## src/rtl/syn_global_pkg.sv

```systemverilog
// Shared types and constants for the local-bus fabric.
package syn_global_pkg;

  typedef enum logic {IDLE, WAIT} lb_fabric_fsm_t;

  localparam logic [31:0] LB_ERR_RDATA = 32'hDEAD_BEEF;

  function automatic logic [7:0] sat_inc8(input logic [7:0] v);
    return (v == 8'hFF) ? v : v + 8'd1;
  endfunction

endpackage

```

## src/rtl/syn_lb_fabric_if.sv

```systemverilog
// Master-side local-bus bundle: request strobes/address/data and the registered response.
interface syn_lb_fabric_if #(
  parameter int unsigned DATA_W = 32,
  parameter int unsigned ADDR_W = 12
);
  logic              rd_en;
  logic              wr_en;
  logic [ADDR_W-1:0] addr;
  logic [DATA_W-1:0] wr_data;
  logic              rd_valid;
  logic              wr_valid;
  logic [DATA_W-1:0] rd_data;
  logic              err;

  modport master (
    output rd_en, wr_en, addr, wr_data,
    input  rd_valid, wr_valid, rd_data, err
  );

  modport slave (
    input  rd_en, wr_en, addr, wr_data,
    output rd_valid, wr_valid, rd_data, err
  );
endinterface

```

## src/rtl/syn_lb_rst_stretch.sv

```systemverilog
// Restartable pulse stretcher: a trigger (re)loads the down-counter; output is high while non-zero.
module syn_lb_rst_stretch #(
  parameter int unsigned PULSE_CYCLES = 4
) (
  input  logic clk,
  input  logic rst,
  input  logic trig,
  output logic pulse
);
  localparam int unsigned CNT_W = $clog2(PULSE_CYCLES + 1);

  logic [CNT_W-1:0] cnt_q;

  always_ff @(posedge clk or posedge rst) begin
    if (rst) begin
      cnt_q <= '0;
    end else if (trig) begin
      cnt_q <= CNT_W'(PULSE_CYCLES);
    end else if (cnt_q != '0) begin
      cnt_q <= cnt_q - CNT_W'(1);
    end
  end

  assign pulse = (cnt_q != '0);
endmodule

```

## src/rtl/syn_lb_fabric.sv

```systemverilog
// Local-bus fabric: decodes one master onto NUM_SLAVES slaves by block code, one outstanding op.
// Optional WAIT timeout enabled by defining LB_FABRIC_TIMEOUT_EN.
module syn_lb_fabric
  import syn_global_pkg::*;
#(
  parameter int unsigned             NUM_SLAVES       = 4,
  parameter int unsigned             DATA_W           = 32,
  parameter int unsigned             ADDR_W           = 12,
  parameter int unsigned             SLV_ADDR_W       = 8,
  parameter int unsigned             TIMEOUT_CYCLES   = 16,
  parameter logic [SLV_ADDR_W-1:0]   SLV_RST_ADDR     = {SLV_ADDR_W{1'b1}},
  parameter int unsigned             RST_PULSE_CYCLES = 4
) (
  input  logic                         clk_ir,
  input  logic                         rst_ir,
  syn_lb_fabric_if.slave               lb,
  output logic [NUM_SLAVES-1:0]        slv_rd_en,
  output logic [NUM_SLAVES-1:0]        slv_wr_en,
  output logic [SLV_ADDR_W-1:0]        slv_addr,
  output logic [DATA_W-1:0]            slv_wr_data,
  input  logic [NUM_SLAVES-1:0]        slv_rd_valid,
  input  logic [NUM_SLAVES-1:0]        slv_wr_valid,
  input  logic [NUM_SLAVES*DATA_W-1:0] slv_rd_data,
  output logic [NUM_SLAVES-1:0]        slv_rst,
  output logic [7:0]                   err_cnt
);
  localparam int unsigned CODE_W = ADDR_W - SLV_ADDR_W;
  localparam int unsigned SEL_W  = (NUM_SLAVES > 1) ? $clog2(NUM_SLAVES) : 1;

  if (NUM_SLAVES > (1 << CODE_W)) begin : g_bad_num_slaves
    $error("NUM_SLAVES exceeds the block-code space");
  end
  if (TIMEOUT_CYCLES < 2) begin : g_bad_timeout
    $error("TIMEOUT_CYCLES must be at least 2");
  end
  if (RST_PULSE_CYCLES < 1) begin : g_bad_pulse
    $error("RST_PULSE_CYCLES must be at least 1");
  end

  lb_fabric_fsm_t    state_q;
  logic              op_wr_q;
  logic [SEL_W-1:0]  sel_q;

  logic                  req;
  logic [CODE_W-1:0]     req_code;
  logic [SLV_ADDR_W-1:0] req_local;
  logic                  req_mapped;
  logic [SEL_W-1:0]      req_sel;
  logic [NUM_SLAVES-1:0] req_onehot;
  logic                  rst_wr;
  logic [NUM_SLAVES-1:0] rst_hit;
  logic                  sel_valid;
  logic [DATA_W-1:0]     sel_data;
  logic                  timeout;

  assign req        = lb.rd_en | lb.wr_en;
  assign req_code   = lb.addr[ADDR_W-1:SLV_ADDR_W];
  assign req_local  = lb.addr[SLV_ADDR_W-1:0];
  assign req_mapped = (32'(req_code) < NUM_SLAVES);
  assign req_sel    = SEL_W'(req_code);
  assign req_onehot = NUM_SLAVES'(1) << req_sel;
  // Soft-reset writes are consumed by the fabric and never reach the slave.
  assign rst_wr     = (state_q == IDLE) && lb.wr_en && req_mapped && (req_local == SLV_RST_ADDR);
  assign rst_hit    = rst_wr ? req_onehot : '0;

  always_comb begin
    sel_valid = 1'b0;
    sel_data  = '0;
    for (int i = 0; i < NUM_SLAVES; i++) begin
      if (sel_q == SEL_W'(i)) begin
        sel_valid = op_wr_q ? slv_wr_valid[i] : slv_rd_valid[i];
        sel_data  = slv_rd_data[i*DATA_W +: DATA_W];
      end
    end
  end

`ifdef LB_FABRIC_TIMEOUT_EN
  localparam int unsigned WCNT_W = $clog2(TIMEOUT_CYCLES);

  logic [WCNT_W-1:0] wait_cnt_q;

  // Counts completed WAIT cycles; reads 0 in the first WAIT cycle.
  always_ff @(posedge clk_ir or posedge rst_ir) begin
    if (rst_ir) begin
      wait_cnt_q <= '0;
    end else if (state_q == IDLE) begin
      wait_cnt_q <= '0;
    end else begin
      wait_cnt_q <= wait_cnt_q + WCNT_W'(1);
    end
  end

  assign timeout = (state_q == WAIT) && !sel_valid &&
                   (wait_cnt_q == WCNT_W'(TIMEOUT_CYCLES - 1));
`else
  assign timeout = 1'b0;
`endif

  always_ff @(posedge clk_ir or posedge rst_ir) begin
    if (rst_ir) begin
      state_q     <= IDLE;
      op_wr_q     <= 1'b0;
      sel_q       <= '0;
      slv_rd_en   <= '0;
      slv_wr_en   <= '0;
      slv_addr    <= '0;
      slv_wr_data <= '0;
      lb.rd_valid <= 1'b0;
      lb.wr_valid <= 1'b0;
      lb.err      <= 1'b0;
      lb.rd_data  <= '0;
      err_cnt     <= '0;
    end else begin
      slv_rd_en   <= '0;
      slv_wr_en   <= '0;
      lb.rd_valid <= 1'b0;
      lb.wr_valid <= 1'b0;
      lb.err      <= 1'b0;
      unique case (state_q)
        IDLE: begin
          if (req) begin
            op_wr_q     <= lb.wr_en;
            sel_q       <= req_sel;
            slv_addr    <= req_local;
            slv_wr_data <= lb.wr_data;
            if (!req_mapped) begin
              lb.rd_valid <= !lb.wr_en;
              lb.wr_valid <= lb.wr_en;
              lb.err      <= 1'b1;
              lb.rd_data  <= DATA_W'(LB_ERR_RDATA);
              err_cnt     <= sat_inc8(err_cnt);
            end else if (rst_wr) begin
              lb.wr_valid <= 1'b1;
            end else begin
              if (lb.wr_en) slv_wr_en <= req_onehot;
              else          slv_rd_en <= req_onehot;
              state_q <= WAIT;
            end
          end
        end
        WAIT: begin
          if (sel_valid || timeout) begin
            state_q     <= IDLE;
            lb.rd_valid <= !op_wr_q;
            lb.wr_valid <= op_wr_q;
            lb.err      <= timeout;
            if (timeout) begin
              lb.rd_data <= DATA_W'(LB_ERR_RDATA);
              err_cnt    <= sat_inc8(err_cnt);
            end else if (!op_wr_q) begin
              lb.rd_data <= sel_data;
            end
          end
        end
        default: state_q <= IDLE;
      endcase
    end
  end

  for (genvar g = 0; g < NUM_SLAVES; g++) begin : g_rst
    syn_lb_rst_stretch #(
      .PULSE_CYCLES (RST_PULSE_CYCLES)
    ) u_rst_stretch (
      .clk   (clk_ir),
      .rst   (rst_ir),
      .trig  (rst_hit[g]),
      .pulse (slv_rst[g])
    );
  end
endmodule
```

## src/flat_wrapper.sv

```systemverilog
// flat-port wrapper written by rule: the top's interface ports become plain ports
module syn_lb_fabric_flat import syn_global_pkg::*;
#(
  parameter int unsigned             NUM_SLAVES       = 4,
  parameter int unsigned             DATA_W           = 32,
  parameter int unsigned             ADDR_W           = 12,
  parameter int unsigned             SLV_ADDR_W       = 8,
  parameter int unsigned             TIMEOUT_CYCLES   = 16,
  parameter logic [SLV_ADDR_W-1:0]   SLV_RST_ADDR     = {SLV_ADDR_W{1'b1}},
  parameter int unsigned             RST_PULSE_CYCLES = 4
)
  (clk_ir, rst_ir, slv_rd_en, slv_wr_en, slv_addr, slv_wr_data, slv_rd_valid, slv_wr_valid, slv_rd_data, slv_rst, err_cnt, lb_rd_en, lb_wr_en, lb_addr, lb_wr_data, lb_rd_valid, lb_wr_valid, lb_rd_data, lb_err);
  syn_lb_fabric_if #(.DATA_W(DATA_W), .ADDR_W(ADDR_W)) lb_i ();
  input  logic clk_ir;
  input  logic rst_ir;
  output logic [NUM_SLAVES-1:0] slv_rd_en;
  output logic [NUM_SLAVES-1:0] slv_wr_en;
  output logic [SLV_ADDR_W-1:0] slv_addr;
  output logic [DATA_W-1:0] slv_wr_data;
  input  logic [NUM_SLAVES-1:0] slv_rd_valid;
  input  logic [NUM_SLAVES-1:0] slv_wr_valid;
  input  logic [NUM_SLAVES*DATA_W-1:0] slv_rd_data;
  output logic [NUM_SLAVES-1:0] slv_rst;
  output logic [7:0] err_cnt;
  input wire logic [$bits(lb_i.rd_en)-1:0] lb_rd_en;
  input wire logic [$bits(lb_i.wr_en)-1:0] lb_wr_en;
  input wire logic [$bits(lb_i.addr)-1:0] lb_addr;
  input wire logic [$bits(lb_i.wr_data)-1:0] lb_wr_data;
  output wire logic [$bits(lb_i.rd_valid)-1:0] lb_rd_valid;
  output wire logic [$bits(lb_i.wr_valid)-1:0] lb_wr_valid;
  output wire logic [$bits(lb_i.rd_data)-1:0] lb_rd_data;
  output wire logic [$bits(lb_i.err)-1:0] lb_err;
  assign lb_i.rd_en = lb_rd_en;
  assign lb_i.wr_en = lb_wr_en;
  assign lb_i.addr = lb_addr;
  assign lb_i.wr_data = lb_wr_data;
  assign lb_rd_valid = lb_i.rd_valid;
  assign lb_wr_valid = lb_i.wr_valid;
  assign lb_rd_data = lb_i.rd_data;
  assign lb_err = lb_i.err;
  syn_lb_fabric #(.NUM_SLAVES(NUM_SLAVES), .DATA_W(DATA_W), .ADDR_W(ADDR_W), .SLV_ADDR_W(SLV_ADDR_W), .TIMEOUT_CYCLES(TIMEOUT_CYCLES), .SLV_RST_ADDR(SLV_RST_ADDR), .RST_PULSE_CYCLES(RST_PULSE_CYCLES)) u_core (.clk_ir(clk_ir), .rst_ir(rst_ir), .lb(lb_i), .slv_rd_en(slv_rd_en), .slv_wr_en(slv_wr_en), .slv_addr(slv_addr), .slv_wr_data(slv_wr_data), .slv_rd_valid(slv_rd_valid), .slv_wr_valid(slv_wr_valid), .slv_rd_data(slv_rd_data), .slv_rst(slv_rst), .err_cnt(err_cnt));
endmodule
```

## config.mk

```make
export PLATFORM = asap7
export DESIGN_NAME = syn_lb_fabric_flat
export DESIGN_NICKNAME = d
export VERILOG_FILES = /design/src/rtl/syn_global_pkg.sv /design/src/rtl/syn_lb_fabric_if.sv /design/src/rtl/syn_lb_rst_stretch.sv /design/src/rtl/syn_lb_fabric.sv /design/src/flat_wrapper.sv
export SDC_FILE = /design/constraint.sdc
export NUM_CORES = 1
export LEC_CHECK = 0
export BUFFER_PORTS_ARGS = -buffer_cell BUFx2_ASAP7_75t_R
export CAP_MARGIN = 10
export CORE_ASPECT_RATIO = 1.1
export CORE_MARGIN = 1
export CORE_UTILIZATION = 46
export CORNER = WC
export DETAILED_ROUTE_END_ITERATION = 16
export GPL_TIMING_DRIVEN = 0
export PLACE_DENSITY = 0.83
export SYNTH_ARGS = -nofsm -noshare
export SYNTH_HDL_FRONTEND = slang
export SYNTH_SLANG_ARGS = --single-unit
```

## constraint.sdc

```tcl
# times in ps, capacitances in fF
create_clock -name clk_ir -period 1149 [get_ports clk_ir]
set_clock_uncertainty 5 [all_clocks]
set_input_delay 57.45 -clock clk_ir [delete_from_list [all_inputs] [get_ports clk_ir]]
set_output_delay 57.45 -clock clk_ir [all_outputs]
set_load 1 [all_outputs]
```

**Word-level counts from Yosys, hierarchy flattened**

Index checks and enable logic that the tools add are counted.
W data, S select, Z words.

- Flip-flop bits (word level): 107
- Input port bits: 184

- Add/sub/neg operators: 5
- $lt $le $gt $ge: 1
- Bitwise logic cells: 2
- Equality and inequality tests: 10
- Muxes and demuxes: 57
- Reductions and logical operators: 17
- Shift operators: 1

Operator list:

| operator | number |
|---|---|
| $mux W32 | 8 |
| $pmux W32 S2 | 1 |
| $mux W4 | 11 |
| $mux W8 | 4 |
| $mux W3 | 8 |
| $mux W1 | 21 |
| $eq A8 B8 Y1 const B | 2 |
| $reduce_bool A3 Y1 | 4 |
| $sub A3 B1 Y3 const B | 4 |
| $add A8 B1 Y8 const B | 1 |
| $ne A2 B2 Y1 const B | 4 |
| $pmux W1 S2 | 4 |
| $reduce_and A4 Y1 | 2 |
| $reduce_bool A2 Y1 | 4 |
| $eq A2 B2 Y1 const B | 2 |
| $lt A4 B3 Y1 const B | 1 |
| $shl A1 B2 Y4 const A | 1 |
| $logic_and A1 B1 Y1 | 3 |
| $eq A2 B1 Y1 const B | 1 |
| $logic_not A1 Y1 | 2 |
| $logic_not A2 Y1 | 1 |
| $ne A2 B1 Y1 const B | 1 |
| $reduce_and A2 Y1 | 1 |
| $not A1 Y1 | 1 |
| $or A1 B1 Y1 | 1 |

**Logic depth before layout (Yosys ltp)**

Gate-level depths: netlist of run 1.

- Depth after elaboration: 8
- Depth in mapped cells: 8

**Hierarchy**

A second synthesis of run 1 with hierarchy kept.

- Cells, all modules: 745
- Area, all modules: 96.082 um^2

By module, submodules not included:

| module | times used | cells an instance | area each (um^2) |
|---|---|---|---|
| syn_lb_fabric | 1 | 677 | 87.101 |
| syn_lb_rst_stretch | 4 | 17 | 2.245 |

**Least setup slack after synthesis of run 1**

Ideal clock, no wire load.

- Kind: reg2reg
- From: reg u_core.err_cnt[1]
- To: reg u_core.err_cnt[3]
- Cell stages (with the launch flop): 6
- Arrival: 372.6 ps
- Clock period less this slack: 415.1 ps
- Setup time: 37.4 ps
- Path buffers: 0
- Setup slack: 733.9 ps
- Cell sequence: DFFASRHQNx1 > OR4x1 > OR5x1 > NAND2x2 > OR4x1 > XNOR2x1

- Longest elaborated chain between the ends: 5
- Elaborated cells on any way between the ends: 8
- Those cells by class: add/sub: 1; eq/ne: 2; mux: 4; reduce/logical: 1

Ends and longest elaborated chain:

| what | RTL line | text |
|---|---|---|
| start, declared | syn_lb_fabric.sv:25 | `output logic [7:0] err_cnt` |
| start signal, assigned | syn_lb_fabric.sv:131 | `err_cnt <= sat_inc8(err_cnt);` |
| start signal, assigned | syn_lb_fabric.sv:149 | `err_cnt <= sat_inc8(err_cnt);` |
| $add A8 B1 Y8 | syn_global_pkg.sv:9 | `return (v == 8'hFF) ? v : v + 8'd1;` |
| $mux W8 | syn_global_pkg.sv:9 |  |
| $mux W8 | syn_lb_fabric.sv:126 | `if (!req_mapped) begin` |
| $mux W8 | syn_lb_fabric.sv:121 | `if (req) begin` |
| $mux W8 | syn_lb_fabric.sv:119 | `unique case (state_q)` |

Several ways; a longest one is shown, not always the timed one. The select of a mux whose other input is x is not followed.
A chain may end at the register's enable or synchronous reset.

**Final worst setup path of run 1**

- From: reg u_core.op_wr_q
- To: reg, netlist name u_core.lb.rd_data[16]

- Longest elaborated chain between the ends: 7
- Elaborated cells on any way between the ends: 11
- Those cells by class: eq/ne: 2; mux: 8; reduce/logical: 1

Ends and longest elaborated chain:

| what | RTL line | text |
|---|---|---|
| start, declared | syn_lb_fabric.sv:41 | `logic op_wr_q;` |
| start signal, assigned | syn_lb_fabric.sv:122 | `op_wr_q <= lb.wr_en;` |
| $mux W1 | syn_lb_fabric.sv:71 | `sel_valid = op_wr_q ? slv_wr_valid[i] : slv_rd_valid[i];` |
| $mux W1 (4 in series) | syn_lb_fabric.sv:70 | `if (sel_q == SEL_W'(i)) begin` |
| $ne A2 B2 Y1 (no line) | -- |  |
| $reduce_and A4 Y1 (no line) * | -- |  |

Every way passes the cells marked *; elsewhere a longest branch is shown, timed or not.

==> results of run 1 <==
[routing by layer]
| layer | vias to the layer above | global-route usage [%] | wire, µm |
|---|---|---|---|
| M1 | 3198 | - | - |
| M2 | 4343 | 22.54 | 796 |
| M3 | 632 | 22.72 | 1220 |
| M4 | 173 | 4.785 | 342 |
| M5 | 0 | 4.118 | 153 |
| M6 | 0 | 0 | 0 |
| M7 | - | 0 | 0 |
[placed cells by master, fill, tap and decap left out, types with 2 or more instances in the layout]
cell type    synthesis  layout
OA21x2              54      54
AND5x1              13      13
AO21x1              45      45
OAI21x1             20      20
BUFx4                0       9
XNOR2x1              3       3
AOI21x1             21      21
BUFx3                8       8
TIEHIx1              1     107
INVx1              133     132
INVx4                1       3
OR2x2               16      16
DFFASRHQNx1        107     107
OA22x2               2       2
INVx2                2       2
NAND2x1             98      98
NAND3x1              2       2
INVx5                0       2
BUFx2               43     402
OA211x2             28      28
BUFx16f              0       3
INVx8                0       2
AND3x1              12      12
AND4x1              10      10
AND2x2              43      43
OR3x1               16      16
AO31x2              12      12
OR4x1                3       3
AO22x1               2       2
AO221x1             11      11
NOR2x1               9       9
[cell families after synthesis]
group / Yosys count
other cells: 1
compound gates: 198
flops: 107
buf+inv: 189
xor+xnor: 4
simple gates: 225
[flip-flops by register name (all words and copies together) (netlist names)]
signal / flops
u_core.err_cnt: 8
u_core.g_rst.u_rst_stretch.cnt_q: 12
u_core.lb.err: 1
u_core.lb.rd_data: 32
u_core.lb.rd_valid: 1
u_core.lb.wr_valid: 1
u_core.op_wr_q: 1
u_core.sel_q: 2
u_core.slv_addr: 8
u_core.slv_rd_en: 4
u_core.slv_wr_data: 32
u_core.slv_wr_en: 4
u_core.state_q: 1
[through the flow]
step / instances / total power, mW / utilization (%)
finish: 1317 / 0.4282 / 65.04
detailed placement: 1221 / 0.3791 / 61.32
CTS: 1297 / 0.4271 / 64.32
global route: 1317 / 0.4449 / 65.04
global placement: 1218 / 0.3768 / 60.82
floorplan: 830 / 0.3152 / -
[timing repair]
| item | CTS | global route |
|---|---|---|
| hold buffers | 60 | 20 |
| resized for setup | 0 | 0 |
| hold endpoints to repair | 70 | 20 |
[area by class of cell]
class / instances / area [µm²] / share of cell area (%)
Buffer: 53 / 4.097 / 3.117
Multi-Input combinational cell: 427 / 44.08 / 33.53
Clock buffer: 10 / 0.9914 / 0.7543
Tap cell: 110 / 3.208 / 2.440
Sequential cell: 107 / 40.56 / 30.86
Timing Repair Buffer: 361 / 27.06 / 20.59
Tie cell: 107 / 4.680 / 3.561
Clock inverter: 6 / 0.6998 / 0.5324
Inverter: 136 / 6.065 / 4.615
[cell usage after synthesis, drive strengths merged]
library cell  instances
DFFASRHQN           107
AOI21                21
AO22                  2
AO222                 1
INV                 136
AOI22                 1
OR2                  16
AND4                 10
TIEHI                 1
OA22                  2
AND3                 12
AO32                  1
NAND2                99
XNOR2                 4
NAND3                 2
AND2                 43
OA21                 54
AND5                 13
OR3                  17
AO221                11
OA211                28
AO21                 45
OR5                   1
BUF                  53
OR4                   3
OAI21                20
NOR2                  9
AO31                 12
[critical path: stages (launching register included)]
cell,delay [ps]
DFFASRHQNx1,135
INVx1,59
AO21x1,50
AO22x1,48
OAI21x1,44
BUFx2,66
OA21x2,44
[where the power goes]
group          switching, mW  internal (mW)
sequential            0.0200          0.118
combinational          0.123          0.120
clock                 0.0309         0.0150
total                  0.174          0.253
[worst max-delay path by stage]
stage,from,to,cells past startpoint
after floorplan,rst_ir,u_core.err_cnt[0]$_DFFE_PP0P_,1
after global placement,rst_ir,u_core.lb.rd_data[13]$_DFFE_PP0P_,2
after detailed placement,u_core.op_wr_q$_DFFE_PP0P_,u_core.lb.rd_data[10]$_DFFE_PP0P_,6
after CTS,u_core.op_wr_q$_DFFE_PP0P_,u_core.lb.rd_data[10]$_DFFE_PP0P_,6
after global routing,u_core.op_wr_q$_DFFE_PP0P_,u_core.lb.rd_data[7]$_DFFE_PP0P_,6
final,u_core.op_wr_q$_DFFE_PP0P_,u_core.lb.rd_data[16]$_DFFE_PP0P_,6
==> results.toml, run 1 <==
[status]
status = "finished, final reports clean"

[clocking]
cts-htree-levels = 3
numCtsBuffers = 9
worstSkewPairLatency_ps = 99
clock_path_buffers = 2
cts_setup_buffers = 0
root_buffer = "BUFx4"
clk_pin_slew_ps = 49
cts.sink_count = 107
cts_tree = "done"

[synthesis]
synth-simple-area-share_pct = 21.62
ys_warn_count = 1
avgSynthCellArea_um2 = 0.1309
synth_top_area_cell = "DFFASRHQNx1"
ys_ff_latch = 107
synthAdderAreaFrac_pct = 0
synth-compound-area-share_pct = 24.15
synth_xor_xnor_area_share_pct = 0.7229
yosysTopAreaCellShare_pct = 42.79
yosysSeqAreaShare_pct = 42.79
syn_inst = 724
netlist_area_um2 = 94.80
synthTopCellsByArea = "DFFASRHQNx1 43%, NAND2x1 9.0%, INVx1 6.1%"
synth_comb_area_leader = "compound AO/OA/AOI/OAI gates"
yosysUniqueCellTypes = 36

[sta]
rsz0062_at_grt = "no"
finalWorstSetupSlack_ps = 672.4
slew_viol_final = 0
worst_pin_slew_ps = 106.5
fmax_ghz = 2.098
relSlewSlack_pct = 66.73
hold_viol_final = 0
post-route-min-period_ps = 476.6
setup_viol = 0
fin_tns_setup_ps = 0
fin_crit_sh_pct = 41.48
whs_ps = 5.344

[grt]
grt_pass1_vias = 7916
gr-total-overflow = 0
grt_util_all_layers_pct = 11.05
grt_max_degree = 38
grt_pass1_wl_um = 3802

[detailed_routing]
drt_first_pass_iters = 4
drtIter0Drc = 229
wirelength_um = 2513
drc_errors = 0
via_per_inst = 6.337
vias = 8346
routedWlPerCell_um = 1.908
final_antenna_net_count = 0

[min_path]
hp-class = "input port to flip-flop"
hold_end = "u_core.state_q$_DFF_PP0_"
hp-start = "lb_addr[10]"
hold_depth = 4

[final_layout]
fin_area_um2 = 131.4
area_growth_pct = 38.65
fin_nets = 1386
drive_above_1_share_pct = 49.13
fillers = 1035
antenna_cells = 0

[worst_setup_path]
timing.rr.start = "u_core.op_wr_q$_DFFE_PP0P_"
r2r-end = "u_core.lb.rd_data[16]$_DFFE_PP0P_"
end_kind = "flip-flop"
r2r.worst_path.cells = 6
path_max_fanout = 10
crit_required_ps = 1220
worstSetupPathType = "flip-flop to flip-flop"
crit_arrival_ps = 548
reg2reg_setup_slack_ps = 672
start_kind = "flip-flop"

[placement]
place_congestion = 0.5694
io_buffers = 278
placed_area_um2 = 123.9
place_hpwl_um = 1950
dp_slack_ps = 677.4

[die]
core_region_area_um2 = 202.1
rows = 55
dieHeight_um = 17.06
start_util_pct = 46.91
die_x_um = 15.69
die_area_um2 = 267.6
pin_count = 279

[job]
timing.max_cap.violations = 0

[pwr]
power.density_nw_per_um2 = 3257
vdd_ir_drop_max_v = 0.001100
leakagePower_nw = 1340
No activity file was read; power rests on OpenSTA's default activity.
==> run 2, diff against run 1 <==
Clock period 1149 ps to 495 ps, I/O delays scaled along.
==> results.toml, run 2 (synthesis results as in run 1) <==
[clocking]
cts_resized = 0
clock_path_buffers = 2
cts_tree = "done"
cts-htree-levels = 3
worstSkewPairLatency_ps = 99
clk_pin_slew_ps = 51
root_buffer = "BUFx4"
numCtsBuffers = 9
cts.sink_count = 107

[pwr]
leakagePower_nw = 1419
combPwrFrac_pct = 58.5
switchingPower_mw = 0.4150
p_clk_share_pct = 10.5
p_seq_share_pct = 31.0
power.density_nw_per_um2 = 7555
vdd_ir_drop_max_v = 0.002879
swShare_pct = 40.02
p_int_mw = 0.6207

[final_layout]
fin_nets = 1467
utilization_pct = 67.94
antenna_cells = 0
multiInputGateArea_um2 = 44.08
final_cell_mix = "483 x BUFx2, 132 x INVx1, 107 x DFFASRHQNx1, 107 x TIEHIx1, 98 x NAND2x1"
register_area_um2 = 40.56
layout_commonest_cell = "BUFx2"
top_regs = "u_core.lb.rd_data x32, u_core.slv_wr_data x32, u_core.g_rst.u_rst_stretch.cnt_q x12"
fillers = 1026
drive_above_1_share_pct = 52.33
area_growth_pct = 44.82

[detailed_routing]
drt_first_pass_iters = 4
wl_m3_um = 1360
drc_errors = 0
wl_m4_um = 338
vias = 8782
routedWlPerCell_um = 1.923
drtIter0Drc = 149
wirelength_um = 2688
via_per_inst = 6.282
wl_m2_um = 840
final_antenna_net_count = 0

[worst_setup_path]
slowest_delay_ps = 125
start_kind = "flip-flop"
cp-endpoint = "u_core.lb.rd_data[16]$_DFFE_PP0P_"
r2r.worst_path.cells = 6
worstSetupPathDepth = 6
timing.rr.start = "u_core.sel_q[1]$_DFFE_PP0P_"
end_kind = "flip-flop"
crit_chain = "BUFx3 -> NOR2x1 -> AO22x1 -> OAI21x1 -> BUFx2 -> OA21x2"
worst-path-buf-inv = 2
crit_required_ps = 564
crit_slowest_cell = "DFFASRHQNx1"
crit_arrival_ps = 534
r2r-end = "u_core.lb.rd_data[16]$_DFFE_PP0P_"
crit_family = "compound AO/OA/AOI/OAI gates"
worstSetupPathType = "flip-flop to flip-flop"
path_max_fanout = 10
startpoint = "u_core.sel_q[1]$_DFFE_PP0P_"
reg2reg_setup_slack_ps = 30

[grt]
gr-total-overflow = 0
grt_pass1_vias = 8483
grt_max_degree = 49
grt_pass1_wl_um = 4107
grt_util_all_layers_pct = 12.10

[placement]
place_hpwl_um = 1979
dp_slack_ps = 19.57
io_buffers = 278
place_congestion = 0.5720

[sta]
hold_viol_final = 0
slew_viol_final = 0
fin_crit_sh_pct = 93.85
whs_ps = 6.615
fin_tns_setup_ps = 0
relSlewSlack_pct = 39.24
finalWorstSetupSlack_ps = 30.44
rsz0062_at_grt = "no"
fmax_ghz = 2.153
setup_viol = 0
post-route-min-period_ps = 464.6
worst_pin_slew_ps = 194.4

[die]
die_area_um2 = 267.6
pin_count = 279
dieHeight_um = 17.06
start_util_pct = 46.91
core_region_area_um2 = 202.1
die_x_um = 15.69
rows = 55

[min_path]
hp-class = "input port to flip-flop"

[status]
status = "finished, final reports clean"

[job]
timing.max_cap.violations = 0
run 2: cell type report:
cell class,count,share of cell area [%]
sequential,107,29.55
tie,107,3.409
tap,110,2.336
clock inverter,5,0.3929
buffer,53,2.984
timing repair buffer,442,23.93
inverter,136,4.429
clock buffer,11,0.8709
multi-input combinational,427,32.10
run 2: worst reg2reg max path, stage delays in order, from the launching register on:
cell and delay, ps:
DFFASRHQNx1 125, BUFx3 62, NOR2x1 35, AO22x1 52, OAI21x1 45, BUFx2 68, OA21x2 48
run 2: metrics by stage:
stage               cells  total power [mW]  cell area [µm²]
floorplan             830            0.7296            99.45
global placement     1218            0.8732            122.9
detailed placement   1220            0.8805            123.7
CTS                  1385             1.027            136.3
global route         1398             1.076            137.3
finish               1398             1.037            137.3
run 2: how the worst min path moves through the flow:
stage	start	end	slack [ps]	cells past startpoint
finish	slv_rd_data[76]	u_core.lb.rd_data[12]$_DFFE_PP0P_	7	4
global route	slv_rd_data[76]	u_core.lb.rd_data[12]$_DFFE_PP0P_	0.9	4
CTS	lb_wr_data[9]	u_core.slv_wr_data[9]$_DFFE_PP0P_	0.01	4
detailed placement	rst_ir	u_core.slv_wr_en[2]$_DFF_PP0_	50	2
global placement	lb_wr_data[12]	u_core.slv_wr_data[12]$_DFFE_PP0P_	60	2
floorplan	lb_addr[8]	u_core.slv_rd_en[1]$_DFF_PP0_	20	1
run 2: repair_timing:
| action | in CTS | in global routing |
|---|---|---|
| hold buffers | 149 | 11 |
| setup buffers | 0 | 2 |
| setup endpoints to repair | 0 | 9 |
| endpoints found under the hold margin | 126 | 8 |
run 2: per-layer routing:
| metal | up-vias | part of all wire (%) | global-route usage [%] |
|---|---|---|---|
| M3 | 662 | 51 | 26.09 |
| M7 | - | 0 | 0 |
| M6 | 0 | 0 | 0 |
| M4 | 165 | 13 | 4.756 |
| M2 | 4593 | 31 | 23.97 |
| M1 | 3362 | - | - |
| M5 | 0 | 5.5 | 4.180 |
run 2: power by group through the flow:
stage / combinational (mW) / sequential (mW) / clock, mW
after CTS: 0.594 / 0.322 / 0.111
after detailed placement: 0.554 / 0.327 / 0
after global routing: 0.634 / 0.326 / 0.116
final: 0.606 / 0.322 / 0.109
after global placement: 0.547 / 0.327 / 0
after floorplan: 0.409 / 0.321 / 0
==> run 3, diff against run 2 <==
Settings changed: CORE_UTILIZATION 46 to 30, PLACE_DENSITY 0.83 to 0.61.
==> results.toml, run 3 (synthesis results as in run 1) <==
[status]
status = "finished, final reports clean"

[clocking]
cts.sink_count = 107
cts-htree-levels = 3
root_buffer = "BUFx4"
clk_pin_slew_ps = 48
clock_path_buffers = 2
worstSkewPairLatency_ps = 101
cts_resized = 0
numCtsBuffers = 9
cts_tree = "done"

[final_layout]
drive_above_1_share_pct = 52.26
final_cell_mix = "480 x BUFx2, 132 x INVx1, 107 x DFFASRHQNx1, 107 x TIEHIx1, 98 x NAND2x1"
fin_nets = 1465
layout_commonest_cell = "BUFx2"
area_growth_pct = 45.83
antenna_cells = 0
top_regs = "u_core.lb.rd_data x32, u_core.slv_wr_data x32, u_core.g_rst.u_rst_stretch.cnt_q x12"

[detailed_routing]
final_antenna_net_count = 0
drtIter0Drc = 180
drc_errors = 0
vias = 8470
routedWlPerCell_um = 1.925
wirelength_um = 2738
via_per_inst = 5.956
drt_first_pass_iters = 4

[sta]
fin_tns_setup_ps = 0
hold_viol_final = 0
fin_crit_sh_pct = 94.65
fmax_ghz = 2.134
post-route-min-period_ps = 468.5
finalWorstSetupSlack_ps = 26.49
slew_viol_final = 0
whs_ps = 6.482
setup_viol = 0
rsz0062_at_grt = "no"
worst_pin_slew_ps = 201.3
relSlewSlack_pct = 37.11

[placement]
place_hpwl_um = 2184
dp_slack_ps = 2.705
place_congestion = 0.5510
io_buffers = 278

[grt]
gr-total-overflow = 0
grt_pass1_wl_um = 4247
grt_max_degree = 47
grt_util_all_layers_pct = 8.503
grt_pass1_vias = 8228

[job]
timing.max_cap.violations = 0

[die]
start_util_pct = 30.55
rows = 68
die_area_um2 = 391.2
die_x_um = 18.95
pin_count = 279
dieHeight_um = 20.64
core_region_area_um2 = 310.3

[worst_setup_path]
crit_required_ps = 562
path_max_fanout = 10
end_kind = "flip-flop"
crit_arrival_ps = 535
start_kind = "flip-flop"
worstSetupPathType = "flip-flop to flip-flop"

[pwr]
power_mw = 1.039
vdd_ir_drop_max_v = 0.001949
power.density_nw_per_um2 = 7519
leakagePower_nw = 1419

[min_path]
hp-class = "input port to flip-flop"
-- run 3: metal layers --
metal / up-vias / wire (µm) / GRT usage, %
M1: 3356 / - / -
M2: 4402 / 1023 / 18.29
M3: 525 / 1277 / 16.58
M4: 183 / 259 / 3.282
M5: 2 / 174 / 3.674
M6: 2 / 0 / 0
M7: - / 3 / 0
-- run 3: final timing paths --
kind / startpoint / to / slack (ps) / cells after the start
worst max-delay path: u_core.sel_q[1]$_DFFE_PP0P_ / u_core.lb.rd_data[11]$_DFFE_PP0P_ / 26 / 6
worst min-delay path: slv_rd_data[112] / u_core.lb.rd_data[16]$_DFFE_PP0P_ / 6 / 4
worst max register to register: u_core.sel_q[1]$_DFFE_PP0P_ / u_core.lb.rd_data[11]$_DFFE_PP0P_ / 26 / 6
worst min register to register: u_core.err_cnt[7]$_DFFE_PP0P_ / u_core.err_cnt[6]$_DFFE_PP0P_ / 82 / 1
max in group asynchronous: rst_ir / u_core.lb.rd_data[17]$_DFFE_PP0P_ / 350 / 7
min in group asynchronous: rst_ir / u_core.slv_wr_data[8]$_DFFE_PP0P_ / 26 / 6
-- run 3: area by class of cell --
type	count	area, µm²
Timing Repair Buffer	440	32.76
Clock inverter	5	0.7582
Tap cell	136	3.966
Inverter	136	6.080
Tie cell	107	4.680
Buffer	53	4.097
Multi-Input combinational cell	427	44.08
Sequential cell	107	40.56
Clock buffer	11	1.268
Fill cell	1689	172.1
-- run 3: what timing repair did --
| action | in CTS | in global routing |
|---|---|---|
| hold buffers | 156 | 2 |
| endpoints found under the setup margin | 9 | 0 |
| setup buffers | 2 | 0 |
| hold endpoints to repair | 128 | 1 |
-- run 3: critical path: stages, from the launching register on --
cell,delay [ps]
DFFASRHQNx1,128
BUFx3,62
NOR2x1,34
AO22x1,53
OAI21x1,44
BUFx2,66
OA21x2,45
-- run 3: through the flow --
| step | area (µm²) | utilization (%) | std cells |
|---|---|---|---|
| 4_1_cts | 138.1 | 44.50 | 1420 |
| 3_3_place_gp | 123.7 | 39.86 | 1244 |
| 6_report | 138.2 | 44.55 | 1422 |
| 5_1_grt | 138.2 | 44.55 | 1422 |
| 3_5_place_dp | 124.5 | 40.11 | 1246 |
| 2_1_floorplan | 99.45 | - | 830 |
-- run 3: power by group --
part | total [mW] | switching [mW] | internal (mW) | leakage [nW]
Clock | 0.114 | 0.0712 | 0.0424 | 30.9
Combinational | 0.606 | 0.296 | 0.309 | 1120
Sequential | 0.320 | 0.0448 | 0.275 | 267
Total | 1.04 | 0.412 | 0.626 | 1420
